--- src/rtl/dram_arb_pkg.sv ---
// Shared types for the I/D DRAM port arbiter.
package dram_arb_pkg;

    localparam int DEF_BURST_LEN = 4;
    localparam int BEAT_W = $clog2(DEF_BURST_LEN);

    typedef enum logic {
        IDLE,
        WBURST
    } arb_state_t;

    typedef enum logic {
        SIDE_I,
        SIDE_D
    } side_t;

    function automatic side_t other_side(side_t s);
        return (s == SIDE_I) ? SIDE_D : SIDE_I;
    endfunction

endpackage

--- src/rtl/dram_rd_tracker.sv ---
// One outstanding read per side: address, relative age and return beat count.
module dram_rd_tracker
    import dram_arb_pkg::*;
#(
    parameter int ADDR_W    = 32,
    parameter int BURST_LEN = DEF_BURST_LEN
) (
    input  logic              clk,
    input  logic              rst,
    input  logic              accept,
    input  logic [ADDR_W-1:0] addr,
    input  logic              other_pend,
    input  logic              other_done,
    input  logic [ADDR_W-1:0] raddr,
    input  logic              beat,
    output logic              pending,
    output logic              age,
    output logic              match,
    output logic              done
);

    localparam int CNT_W = (BURST_LEN > 1) ? $clog2(BURST_LEN) : 1;
    localparam logic [CNT_W-1:0] LAST = CNT_W'(BURST_LEN - 1);

    logic [ADDR_W-1:0] pend_addr;
    logic [CNT_W-1:0]  rbeat;

    assign match = pending & (raddr == pend_addr);
    assign done  = beat & (rbeat == LAST);

    always_ff @(posedge clk) begin
        if (rst) begin
            pending   <= 1'b0;
            pend_addr <= '0;
            age       <= 1'b0;
            rbeat     <= '0;
        end else begin
            if (accept) begin
                pending   <= 1'b1;
                pend_addr <= addr;
                // younger only if the other read is still outstanding after this cycle
                age       <= other_pend & ~other_done;
            end else if (other_done) begin
                age <= 1'b0;
            end
            if (done) begin
                pending <= 1'b0;
                rbeat   <= '0;
            end else if (beat) begin
                rbeat <= rbeat + 1'b1;
            end
        end
    end

endmodule

--- src/rtl/dram_arbiter.sv ---
// Round-robin arbiter sharing the burst DRAM port between I and D adapters.
module dram_arbiter
    import dram_arb_pkg::*;
#(
    parameter int BURST_LEN = DEF_BURST_LEN,
    parameter int ADDR_W    = 32
) (
    input  logic              clk,
    input  logic              rst,
    input  logic [ADDR_W-1:0] i_addr,
    input  logic              i_read,
    input  logic              i_write,
    input  logic [63:0]       i_wdata,
    output logic              i_ready,
    output logic [ADDR_W-1:0] i_raddr,
    output logic [63:0]       i_rdata,
    output logic              i_rvalid,
    input  logic [ADDR_W-1:0] d_addr,
    input  logic              d_read,
    input  logic              d_write,
    input  logic [63:0]       d_wdata,
    output logic              d_ready,
    output logic [ADDR_W-1:0] d_raddr,
    output logic [63:0]       d_rdata,
    output logic              d_rvalid,
    output logic [ADDR_W-1:0] dram_addr,
    output logic              dram_read,
    output logic              dram_write,
    output logic [63:0]       dram_wdata,
    input  logic              dram_ready,
    input  logic [ADDR_W-1:0] dram_raddr,
    input  logic [63:0]       dram_rdata,
    input  logic              dram_rvalid
);

    localparam int CNT_W = (BURST_LEN > 1) ? $clog2(BURST_LEN) : 1;
    localparam logic [CNT_W-1:0] LAST = CNT_W'(BURST_LEN - 1);

    arb_state_t       state;
    side_t            owner;
    side_t            rr_last;
    logic [CNT_W-1:0] wbeat;

    side_t             gnt;
    logic              gnt_any;
    logic              i_elig, d_elig;
    logic              g_read, g_write;
    logic [ADDR_W-1:0] g_addr;
    logic [63:0]       g_wdata;
    logic              r_acc, w_acc;
    logic              i_acc, d_acc;

    logic i_pend, i_age, i_match, i_done, i_route;
    logic d_pend, d_age, d_match, d_done, d_route;

    always_comb begin
        i_elig  = i_write | (i_read & ~i_pend);
        d_elig  = d_write | (d_read & ~d_pend);
        gnt_any = 1'b0;
        gnt     = SIDE_I;
        if (rst) begin
            gnt_any = 1'b0;
        end else if (state == WBURST) begin
            gnt_any = 1'b1;
            gnt     = owner;
        end else if (i_elig && d_elig) begin
            gnt_any = 1'b1;
            gnt     = other_side(rr_last);
        end else if (i_elig) begin
            gnt_any = 1'b1;
            gnt     = SIDE_I;
        end else if (d_elig) begin
            gnt_any = 1'b1;
            gnt     = SIDE_D;
        end
    end

    always_comb begin
        g_addr  = (gnt == SIDE_D) ? d_addr : i_addr;
        g_wdata = (gnt == SIDE_D) ? d_wdata : i_wdata;
        g_write = gnt_any & ((gnt == SIDE_D) ? d_write : i_write);
        // reads only start from IDLE; a write on the same side takes precedence
        g_read  = gnt_any & (state == IDLE) & ~g_write
                & ((gnt == SIDE_D) ? d_read : i_read);
    end

    assign r_acc = g_read & dram_ready;
    assign w_acc = g_write & dram_ready;
    assign i_acc = r_acc & (gnt == SIDE_I);
    assign d_acc = r_acc & (gnt == SIDE_D);

    assign dram_addr  = gnt_any ? g_addr : '0;
    assign dram_wdata = gnt_any ? g_wdata : '0;
    assign dram_read  = g_read;
    assign dram_write = g_write;
    assign i_ready    = (g_read | g_write) & (gnt == SIDE_I) & dram_ready;
    assign d_ready    = (g_read | g_write) & (gnt == SIDE_D) & dram_ready;

    always_ff @(posedge clk) begin
        if (rst) begin
            state   <= IDLE;
            owner   <= SIDE_I;
            rr_last <= SIDE_I;
            wbeat   <= '0;
        end else begin
            if (r_acc) rr_last <= gnt;
            unique case (state)
                IDLE: begin
                    if (w_acc) begin
                        state   <= WBURST;
                        owner   <= gnt;
                        rr_last <= gnt;
                        wbeat   <= CNT_W'(1);
                    end
                end
                WBURST: begin
                    if (w_acc) begin
                        if (wbeat == LAST) begin
                            state <= IDLE;
                            wbeat <= '0;
                        end else begin
                            wbeat <= wbeat + 1'b1;
                        end
                    end
                end
            endcase
        end
    end

    dram_rd_tracker #(
        .ADDR_W    (ADDR_W),
        .BURST_LEN (BURST_LEN)
    ) u_trk_i (
        .clk        (clk),
        .rst        (rst),
        .accept     (i_acc),
        .addr       (i_addr),
        .other_pend (d_pend),
        .other_done (d_done),
        .raddr      (dram_raddr),
        .beat       (i_route),
        .pending    (i_pend),
        .age        (i_age),
        .match      (i_match),
        .done       (i_done)
    );

    dram_rd_tracker #(
        .ADDR_W    (ADDR_W),
        .BURST_LEN (BURST_LEN)
    ) u_trk_d (
        .clk        (clk),
        .rst        (rst),
        .accept     (d_acc),
        .addr       (d_addr),
        .other_pend (i_pend),
        .other_done (i_done),
        .raddr      (dram_raddr),
        .beat       (d_route),
        .pending    (d_pend),
        .age        (d_age),
        .match      (d_match),
        .done       (d_done)
    );

    // same-line reads: the older request (age 0) drains first
    assign i_route = ~rst & dram_rvalid & i_match & (~d_match | ~i_age);
    assign d_route = ~rst & dram_rvalid & d_match & (~i_match | ~d_age);

    assign i_rvalid = i_route;
    assign i_raddr  = i_route ? dram_raddr : '0;
    assign i_rdata  = i_route ? dram_rdata : '0;
    assign d_rvalid = d_route;
    assign d_raddr  = d_route ? dram_raddr : '0;
    assign d_rdata  = d_route ? dram_rdata : '0;

`ifndef SYNTHESIS
    unexpected_rvalid: assert property (
        @(posedge clk) disable iff (rst)
        dram_rvalid |-> (i_match || d_match)
    );
`endif

endmodule

--- config.mk ---
export PLATFORM = ihp-sg13g2
export DESIGN_NAME = dram_arbiter
export DESIGN_NICKNAME = d
export VERILOG_FILES = /design/src/rtl/dram_arb_pkg.sv /design/src/rtl/dram_rd_tracker.sv /design/src/rtl/dram_arbiter.sv
export SDC_FILE = /design/constraint.sdc
export NUM_CORES = 1
export LEC_CHECK = 0
export BUFFER_PORTS_ARGS = -buffer_cell sg13g2_buf_2
export CAP_MARGIN = 30
export CELL_PAD_IN_SITES_DETAIL_PLACEMENT = 1
export CELL_PAD_IN_SITES_GLOBAL_PLACEMENT = 2
export CORE_MARGIN = 20
export CORE_UTILIZATION = 22
export DETAILED_ROUTE_END_ITERATION = 8
export PLACE_DENSITY_LB_ADDON = 0.08
export SLEW_MARGIN = 10
export SYNTH_ARGS = -nofsm -noshare
export SYNTH_HDL_FRONTEND = slang
export SYNTH_HIERARCHICAL = 1
export SYNTH_SLANG_ARGS = --single-unit
export TNS_END_PERCENT = 20
--- constraint.sdc ---
create_clock -name clk -period 2.65 [get_ports clk]
set_clock_uncertainty 0.05 [all_clocks]
set_input_delay 0.6625 -clock clk [delete_from_list [all_inputs] [get_ports clk]]
set_output_delay 0.6625 -clock clk [all_outputs]
set_load 0.005 [all_outputs]
==> metrics, run 1 <==
status finished, violations left; failing checks fanout limit, setup timing; PwrDens 174 nW/um^2; H-tree depth 4; Mapped Cells 1008; min-delay src owner; P_leak 2050 nW; maximum VDD drop 3100 uV; Synth area leaders dfrbpq_1, nand2_1, and2_1; initial antenna violation count 0; non-filler cells, final 1800; placed cell count 1776; Primary FF master, synth dfrbpq_1; DR vias/cell 5.01; worst r2r dst u_trk_d/pend_addr[9]; Clock Root Buffer buf_8; min cycle time layout 2770 ps; Cell Area, Synth 12300 um^2; DR pass1 iterations 4; Final ANT Viol Nets 0; I/O pin total 590; hold path depth 2; top post-synthesis cells by count nand2_1, and2_1, a21oi_1; worst skew pair latency 300 ps; gr ovfl total 0; first-pass GRT wire length 84200 um; share of layout cells above drive strength 1 39.9%; I/O Buffers 589; placed cell area 19400 um^2; pins over their fanout limit 1; Total GRT Usage 10.1%; antenna cells 0; Mean Syn Cell Area 12.2 um^2; share of the yosys chip area belonging to registers 30.7%; final setup margin -115 ps; largest family of logic cells by synthesized area simple AND/OR/NAND/NOR gates; Simple-Gate Fraction of Synth Area 40.1%; post-synth top area share 30.7%; critical path peak fanout 8; setup TNS after final layout -14270 ps; critical path required time 1940 ps; leading area contributor after synthesis dfrbpq_1; Tapcell Cnt 0; Initial Util 22.6%; Iter 0 DRT Violations 306; Worst Hold End owner; FP Rows 61; internal reg-to-reg setup slack 750 ps; hold crit path type reg -> reg; Worst-Margin Slew 219 ps; worst reg2reg path depth 13; startpoint types input port; unrepaired setup endpoints after global routing true; part of the cycle the worst path needs 104%; Synth Register Bits 77; tightest hold margin 256 ps; total wire length 60700 um; Setup violations, final 189; core area 54300 um^2; Max-slew headroom 91.3%; unique cell type count in the Yosys netlist 29; TritonCTS clock tree done; largest net degree at the start of global routing 17; Syn-to-layout area delta 74.5%; CTS clock-pin slew for the worst setup and hold paths 30 ps; # DRC 0; number of global-route vias before repair 10031; CP Capture Type primary output; max-slew violations 0; Ys Warns 5; die area 76300 um^2; XOR/XNOR share of the synthesized area 8.04%; clk buf depth 2; Crit Path Class in -> out; Worst R2R Start u_trk_d/pending; CTS sink count 77; count leader, synth nand2_1; compound-cell area share of the yosys netlist 13.6%; fin area 21400 um^2; DIE HEIGHT 276 um; Num CTS Buffers 17; WL per Instance 33.7 um; post-DP HPWL 53900 um; multiplexer share of the synthesized area 0.148%; max capacitance violation total 0; routability cong. 0.673; final net count 2095; Crit path arrival time 2050 ps; Max Freq 0.362 GHz; Die X 276 um; Hold Vio Cnt, Final 0; vias 9017
cell usage in the layout (no fill, tap or decap), types with 7 or more instances in the layout:
| cell | count |
|---|---|
| buf_2 | 600 |
| nand2_1 | 262 |
| and2_1 | 194 |
| a21oi_1 | 169 |
| buf_1 | 95 |
| dfrbpq_1 | 77 |
| tiehi | 77 |
| nand2b_1 | 67 |
| xor2_1 | 64 |
| buf_8 | 51 |
| buf_16 | 40 |
| buf_4 | 12 |
| nor2_1 | 10 |
| inv_1 | 9 |
| nand3_1 | 9 |
| nor3_1 | 9 |
| nor4_2 | 9 |
| nor4_1 | 8 |
| nor2b_1 | 7 |
where the power goes:
group | internal (mW) | total [mW] | switching, mW
clock | 0.906 | 1.32 | 0.412
combinational | 0.380 | 0.772 | 0.392
sequential | 1.61 | 1.63 | 0.0142
sequential cells by signal (all words and copies together) (netlist names), 2 cells and up:
| register | cells |
|---|---|
| u_trk_d/pend_addr | 32 |
| wbeat | 2 |
| u_trk_i/rbeat | 2 |
| u_trk_i/pend_addr | 32 |
| u_trk_d/rbeat | 2 |
how the worst max path moves through the flow:
stage                   startpoint  slack [ps]  depth (start not counted)     endpoint
floorplan           dram_raddr[30]         230                         10  d_rdata[14]
global placement    dram_raddr[23]        -440                         11  i_raddr[21]
detailed placement  dram_raddr[23]        -460                         11  i_raddr[19]
CTS                 dram_raddr[30]        -150                         12  i_rdata[60]
global route        dram_raddr[12]        -260                         13  d_rdata[56]
finish              dram_raddr[30]        -120                         12  i_rdata[34]
worst max-delay path: stages:
cell     delay, ps
buf_16          60
xor2_1         100
nor4_2         210
nand4_1        240
nor3_2         140
nand2_1         90
a21oi_2         90
buf_8          130
buf_16         100
buf_8           70
and2_1          80
buf_2           90
repair_timing:
item,CTS,global route
pin swaps,72,37
hold buffers,0,0
setup buffers,5,1
gates resized for setup,70,32
endpoints found under the setup margin,194,194
per-layer routing:
| layer | wire [um] | GRT usage, % |
|---|---|---|
| Metal2 | 30200 | 22.8 |
| Metal3 | 30100 | 18.0 |
| Metal4 | 342 | 0 |
| Metal5 | 0 | 0 |
metrics by stage:
stage | utilization, % | power, mW | setup slack, ps
floorplan | - | 1.95 | 232
global placement | 35.7 | 2.39 | -435
detailed placement | 35.7 | 2.40 | -457
CTS | 38.7 | 3.74 | -146
global route | 39.4 | 3.87 | -265
finish | 39.4 | 3.72 | -115
cell families (layout without fill, tap and decap cells):
logic type,count (synthesis),count (layout)
AO/OA/AOI/OAI,182,182
XOR/XNOR,68,68
buffers and inverters,89,807
flip-flops,77,77
multiplexers,1,1
other,3,77
AND/OR/NAND/NOR,588,588
cell type report:
cell class / instances / area [um^2]
Sequential cell: 77 / 3770
Multi-Input combinational cell: 839 / 7710
Tie cell: 77 / 559
Clock buffer: 17 / 749
Clock inverter: 3 / 16.3
Inverter: 6 / 32.7
Fill cell: 4142 / 32900
Timing Repair Buffer: 781 / 8570
(Power assumes the default switching activity.)
==> run 2, diff against run 1 <==
--- a/config.mk
+++ b/config.mk
@@ -5,8 +5,8 @@
 export SDC_FILE = /design/constraint.sdc
 export NUM_CORES = 1
 export LEC_CHECK = 0
+export ABC_AREA = 1
 export BUFFER_PORTS_ARGS = -buffer_cell sg13g2_buf_2
-export CAP_MARGIN = 30
 export CELL_PAD_IN_SITES_DETAIL_PLACEMENT = 1
 export CELL_PAD_IN_SITES_GLOBAL_PLACEMENT = 2
 export CORE_MARGIN = 20
==> metrics, run 2 <==
status finished, violations left; failing checks fanout limit, setup timing; share of the yosys chip area belonging to registers 28.8%; leading area contributor after synthesis dfrbpq_1; Max-slew headroom 88.9%; Crit path arrival time 2010 ps; critical path peak fanout 8; PwrDens 169 nW/um^2; Clock Root Buffer buf_8; DR pass1 iterations 4; I/O pin total 590; CTS sink count 77; DRT Metal2 WL 31700 um; most used cell along the critical path nor2_2; worst skew pair latency 310 ps; min-delay src u_trk_d/pend_addr[31]; initial antenna violation count 0; top flop regs u_trk_d/pend_addr x32, u_trk_i/pend_addr x32; DIE HEIGHT 284 um; TritonCTS clock tree done; count leader, synth nor2_1; CTS clock-pin slew for the worst setup and hold paths 30 ps; Initial Util 22.6%; Synth Register Bits 77; post-DP HPWL 55900 um; hold crit path type reg -> reg; commonest non-fill, non-tap cell in the layout buf_2; startpoint types input port; maximum VDD drop 5290 uV; FP Rows 63; vias 9924; unrepaired setup endpoints after global routing true; post-synth top area share 28.8%; Routed Metal4 length 367 um; Syn-to-layout area delta 75.3%; Hold-fix buffers, CTS 0; Metal3 routed WL 31300 um; die area 80700 um^2; CP startpoint dram_raddr[7]; Worst-Margin Slew 278 ps; Top Metal Used Metal5; Crit-path slowest cell nand3_1; Crit Path Class in -> out; final setup margin -70.8 ps; Ys Warns 5; DR vias/cell 4.82; core area 58100 um^2; Num CTS Buffers 17; largest net degree at the start of global routing 17; Iter 0 DRT Violations 297; crit-path max cell delay 120 ps; non-filler cells, final 2058; Final ANT Viol Nets 0; number of global-route vias before repair 10841; gr ovfl total 0; I/O Buffers 589; Mapped Cells 1247; min cycle time layout 2720 ps; Die X 284 um; # DRC 0; Synth area leaders dfrbpq_1, nor2_1, o21ai_1; placed cell count 2026; Mean Syn Cell Area 10.5 um^2; clk buf depth 2; Tapcell Cnt 0; pins over their fanout limit 1; Setup violations, final 148; P_leak 2150 nW; max capacitance violation total 0; unique cell type count in the Yosys netlist 25; share of layout cells above drive strength 1 49.3%; total wire length 63400 um; routability cong. 0.671; Cell Area, Synth 13100 um^2; part of the cycle the worst path needs 103%; critical path required time 1940 ps; Primary FF master, synth dfrbpq_1; first-pass GRT wire length 88000 um; antenna cells 0; H-tree depth 4; Setup WS pre-CTS -279 ps; max-slew violations 0; WL per Instance 30.8 um; Total GRT Usage 9.99%; CP Capture Type primary output; Max Freq 0.368 GHz; commonest cells after routing, fill and taps aside buf_2, inv_1, o21ai_1, nor2_2, a21oi_1; final net count 2353; Worst R2R Start u_trk_d/pend_addr[30]; Hold Vio Cnt, Final 0; top post-synthesis cells by count nor2_1, inv_1, o21ai_1; worst-path cell chain buf_16 -> buf_8 -> nand2b_1 -> nand2_2 -> nor2_2 -> nand2_2 -> nor2_2 -> nand3_1 -> nor2b_2 -> inv_2 -> a21o_1 -> nor2_2 -> inv_2 -> buf_16 -> buf_4 -> buf_8 -> nor2_1 -> buf_2
## run 2: metal layers
layer   vias to the layer above  track usage, %
Metal4                        3               0
Metal5                        -               0
Metal2                     4486            22.6
Metal1                     5387               -
Metal3                       48            17.8
## run 2: through the flow
step                total power, mW  area (um^2)  hold slack [ps]  util (%)  setup TNS, ps
global placement               2.52        20300              237      34.9         -38640
detailed placement             2.53        20300              239      34.9         -40730
global route                   4.08        23000              260      39.6         -27560
floorplan                      2.05        13600              225         -              0
CTS                            3.90        22000              247      37.9          -5830
finish                         3.89        23000              244      39.6          -4000
## run 2: cell type report
cell class                 instances  area [um^2]
multi-input combinational        787         7440
clock buffer                      17          749
sequential                        77         3770
timing repair buffer             791         8580
tie                               77          559
inverter                         306         1850
fill                            4541        35100
clock inverter                     3         16.3
## run 2: critical path, delay by kind of cell
family	cells	cell delay, ps
compound gates	1	110
buf+inv	8	580
simple gates	9	640
## run 2: worst paths after layout
path         depth (start not counted)               endpoint  slack [ps]
max reg2reg                         20            u_trk_d/age         770
min                                  2  u_trk_d/pend_addr[31]         240
max                                 18            d_rdata[42]         -70
min reg2reg                          2  u_trk_d/pend_addr[31]         240
## run 2: repair_timing
item / CTS / global route
setup buffers: 9 / 4
pin swaps: 23 / 27
endpoints found under the setup margin: 194 / 204
cloned: 0 / 0
gates resized for setup: 145 / 145
## run 2: power breakdown
group / switching [mW] / internal [mW]
clock network: 0.422 / 0.907
registers: 0.0279 / 1.65
logic: 0.486 / 0.393
total: 0.936 / 2.95
## run 2: logic make-up (layout without fill, tap and decap cells)
| group | Yosys count | in the layout | share of synthesized area [%] |
|---|---|---|---|
| flops | 77 | 77 | 28.8 |
| other cells | 3 | 77 | 0.166 |
| buf+inv | 380 | 1117 | 19.6 |
| simple gates | 423 | 423 | 25.5 |
| xor+xnor | 16 | 16 | 1.77 |
| compound gates | 348 | 348 | 24.1 |
==> run 3, diff against run 2 <==
--- a/config.mk
+++ b/config.mk
@@ -10,12 +10,12 @@
 export CELL_PAD_IN_SITES_DETAIL_PLACEMENT = 1
 export CELL_PAD_IN_SITES_GLOBAL_PLACEMENT = 2
 export CORE_MARGIN = 20
-export CORE_UTILIZATION = 22
+export CORE_UTILIZATION = 25
 export DETAILED_ROUTE_END_ITERATION = 8
 export PLACE_DENSITY_LB_ADDON = 0.08
+export RECOVER_POWER = 50
 export SLEW_MARGIN = 10
 export SYNTH_ARGS = -nofsm -noshare
 export SYNTH_HDL_FRONTEND = slang
-export SYNTH_HIERARCHICAL = 1
 export SYNTH_SLANG_ARGS = --single-unit
 export TNS_END_PERCENT = 20
==> metrics, run 3 <==
status finished, violations left; failing checks fanout limit, setup timing; I/O Buffers 589; CTS clock-pin slew for the worst setup and hold paths 30 ps; Num CTS Buffers 17; PwrDens 157 nW/um^2; min cycle time layout 2740 ps; Hold-fix buffers, CTS 0; top post-synthesis cells by count nor2_1, nor2_2, inv_1; hold crit path type reg -> reg; core area 63600 um^2; Hold Vio Cnt, Final 0; number of global-route vias before repair 12154; Mean Syn Cell Area 11.7 um^2; Primary FF master, synth dfrbpq_1; compound-cell area share of the yosys netlist 13.2%; Final ANT Viol Nets 0; critical path peak fanout 8; count leader, synth nor2_1; Crit. path cell count 17; # DRC 0; CTS sink count 77; Iter 0 DRT Violations 448; post-DP HPWL 65300 um; Setup violations, final 175; P_leak 2330 nW; CP Capture Type primary output; share of the yosys chip area belonging to registers 23.1%; Synth Register Bits 77; pins over their fanout limit 1; Worst-Margin Slew 272 ps; Tapcell Cnt 0; placed cell count 2220; max-slew violations 0; die area 87300 um^2; critical path required time 1940 ps; FP Rows 66; largest family of logic cells by synthesized area simple AND/OR/NAND/NOR gates; Simple-Gate Fraction of Synth Area 42.1%; maximum VDD drop 4540 uV; largest net degree at the start of global routing 17; clk buf depth 2; XOR/XNOR share of the synthesized area 1.96%; Initial Util 25.7%; crit-path max cell delay 160 ps; CP startpoint dram_raddr[7]; commonest non-fill, non-tap cell in the layout buf_2; I/O pin total 590; Bufs and invs on worst path 8; min-delay src rr_last; final net count 2575; first-pass GRT wire length 102000 um; Max Freq 0.365 GHz; Crit path arrival time 2030 ps; Crit-path slowest cell nand3_1; DR pass1 iterations 5; vias 11207; TritonCTS clock tree done; Crit Path Class in -> out; setup TNS after final layout -11210 ps; part of the cycle the worst path needs 103%; WL per Instance 32.1 um; H-tree depth 4; worst reg2reg path depth 28; Total GRT Usage 10.6%; routability cong. 0.654; startpoint types input port; DIE HEIGHT 295 um; non-filler cells, final 2280; family with the most delay on the worst path simple AND/OR/NAND/NOR gates; final setup margin -92.0 ps; unrepaired setup endpoints after global routing true; top flop regs u_trk_d.pend_addr x32, u_trk_i.pend_addr x32; Synth area leaders dfrbpq_1, nor2_2, nor2_1; hold path depth 2; total wire length 73200 um; Worst R2R Start u_trk_d.pend_addr[4]; Cell Area, Synth 16300 um^2; commonest cells after routing, fill and taps aside buf_2, nor2_2, inv_1, buf_1, nor2_1; worst-path cell chain buf_8 -> inv_4 -> nand2_1 -> o21ai_1 -> nor2_1 -> nand2_1 -> nor2_2 -> nand3_1 -> buf_4 -> buf_8 -> nor3_2 -> nor2_2 -> inv_8 -> buf_16 -> buf_1 -> nor2_1 -> buf_2; initial antenna violation count 0; share of layout cells above drive strength 1 51.3%; unique cell type count in the Yosys netlist 30; Max-slew headroom 89.1%; Syn-to-layout area delta 57.2%; Clock Root Buffer buf_8; Die X 295 um; FILL cells 4945; DR vias/cell 4.92; gr ovfl total 0; leading area contributor after synthesis dfrbpq_1; worst skew pair latency 300 ps; Ys Warns 1; multiplexer share of the synthesized area 0%; max capacitance violation total 0; antenna cells 0; post-synth top area share 23.1%; Mapped Cells 1394
run 3: changes by cell type after synthesis, sizes merged, moves of 3 or more:
cell    before  now
nor2       252  471
nor3         6   73
a21oi      172  110
inv        306  254
o21ai      175  124
xor2         0   11
buf         74   82
nand3        8   16
nand4        2    9
nand2b      13    8
xnor2       16   11
nand2      131  134
run 3: layout make-up:
type,count,area (um^2),area share [%]
tie cells,77,559,2.18
inverters,254,1590,6.21
clock buffers,17,749,2.92
flip-flops and latches,77,3770,14.7
repair buffers,872,9250,36.1
clock inverters,3,16.3,0.0637
multi-input cells,980,9690,37.8
run 3: worst reg2reg max path, delay by kind of cell, from the launching register on:
kind	cells	stage delay [ps]
AND/OR/NAND/NOR	11	900
buffers and inverters	17	1140
flip-flops	1	260
run 3: path summary, 6_finish.rpt:
check	slack, ps	to
setup / recovery	-90	i_raddr[21]
hold / removal	240	rr_last
setup reg to reg	190	u_trk_d.rbeat[1]
hold reg to reg	240	rr_last
run 3: stage by stage:
step / hold slack [ps] / utilization, % / total power [mW] / worst slack (ps) / instance area, um^2
finish: 244 / 40.3 / 4.03 / -92.0 / 25600
global route: 279 / 40.3 / 4.23 / -186 / 25600
CTS: 251 / 38.8 / 4.04 / -108 / 24700
detailed placement: 241 / 36.4 / 2.69 / -217 / 23100
global placement: 230 / 36.3 / 2.67 / -220 / 23100
floorplan: 215 / - / 2.15 / 352 / 16900
run 3: layer usage:
metal	vias up	routed length [um]	global-route usage [%]
Metal1	6003	-	-
Metal2	5097	37600	24.9
Metal3	105	34600	18.2
Metal4	2	960	0.0925
Metal5	-	60	0.0350
run 3: power by group:
group / switching (mW) / internal [mW] / total, mW
sequential: 0.0402 / 1.64 / 1.68
clock: 0.409 / 0.906 / 1.32
combinational: 0.570 / 0.466 / 1.04
run 3: what timing repair did:
action                                  4_1_cts  5_1_grt
endpoints found under the hold margin         0        0
setup buffers                                30       14
gates resized for setup                      76      123
pin swaps                                    20       34
endpoints found under the setup margin      194      210
run 3: cell families after synthesis:
kind of cell | after synthesis
DFF | 77
xor gates and xnor gates | 22
and+or+nand+nor | 723
buffers and inverters | 336
AOI/OAI and AO/OA | 235
other | 1
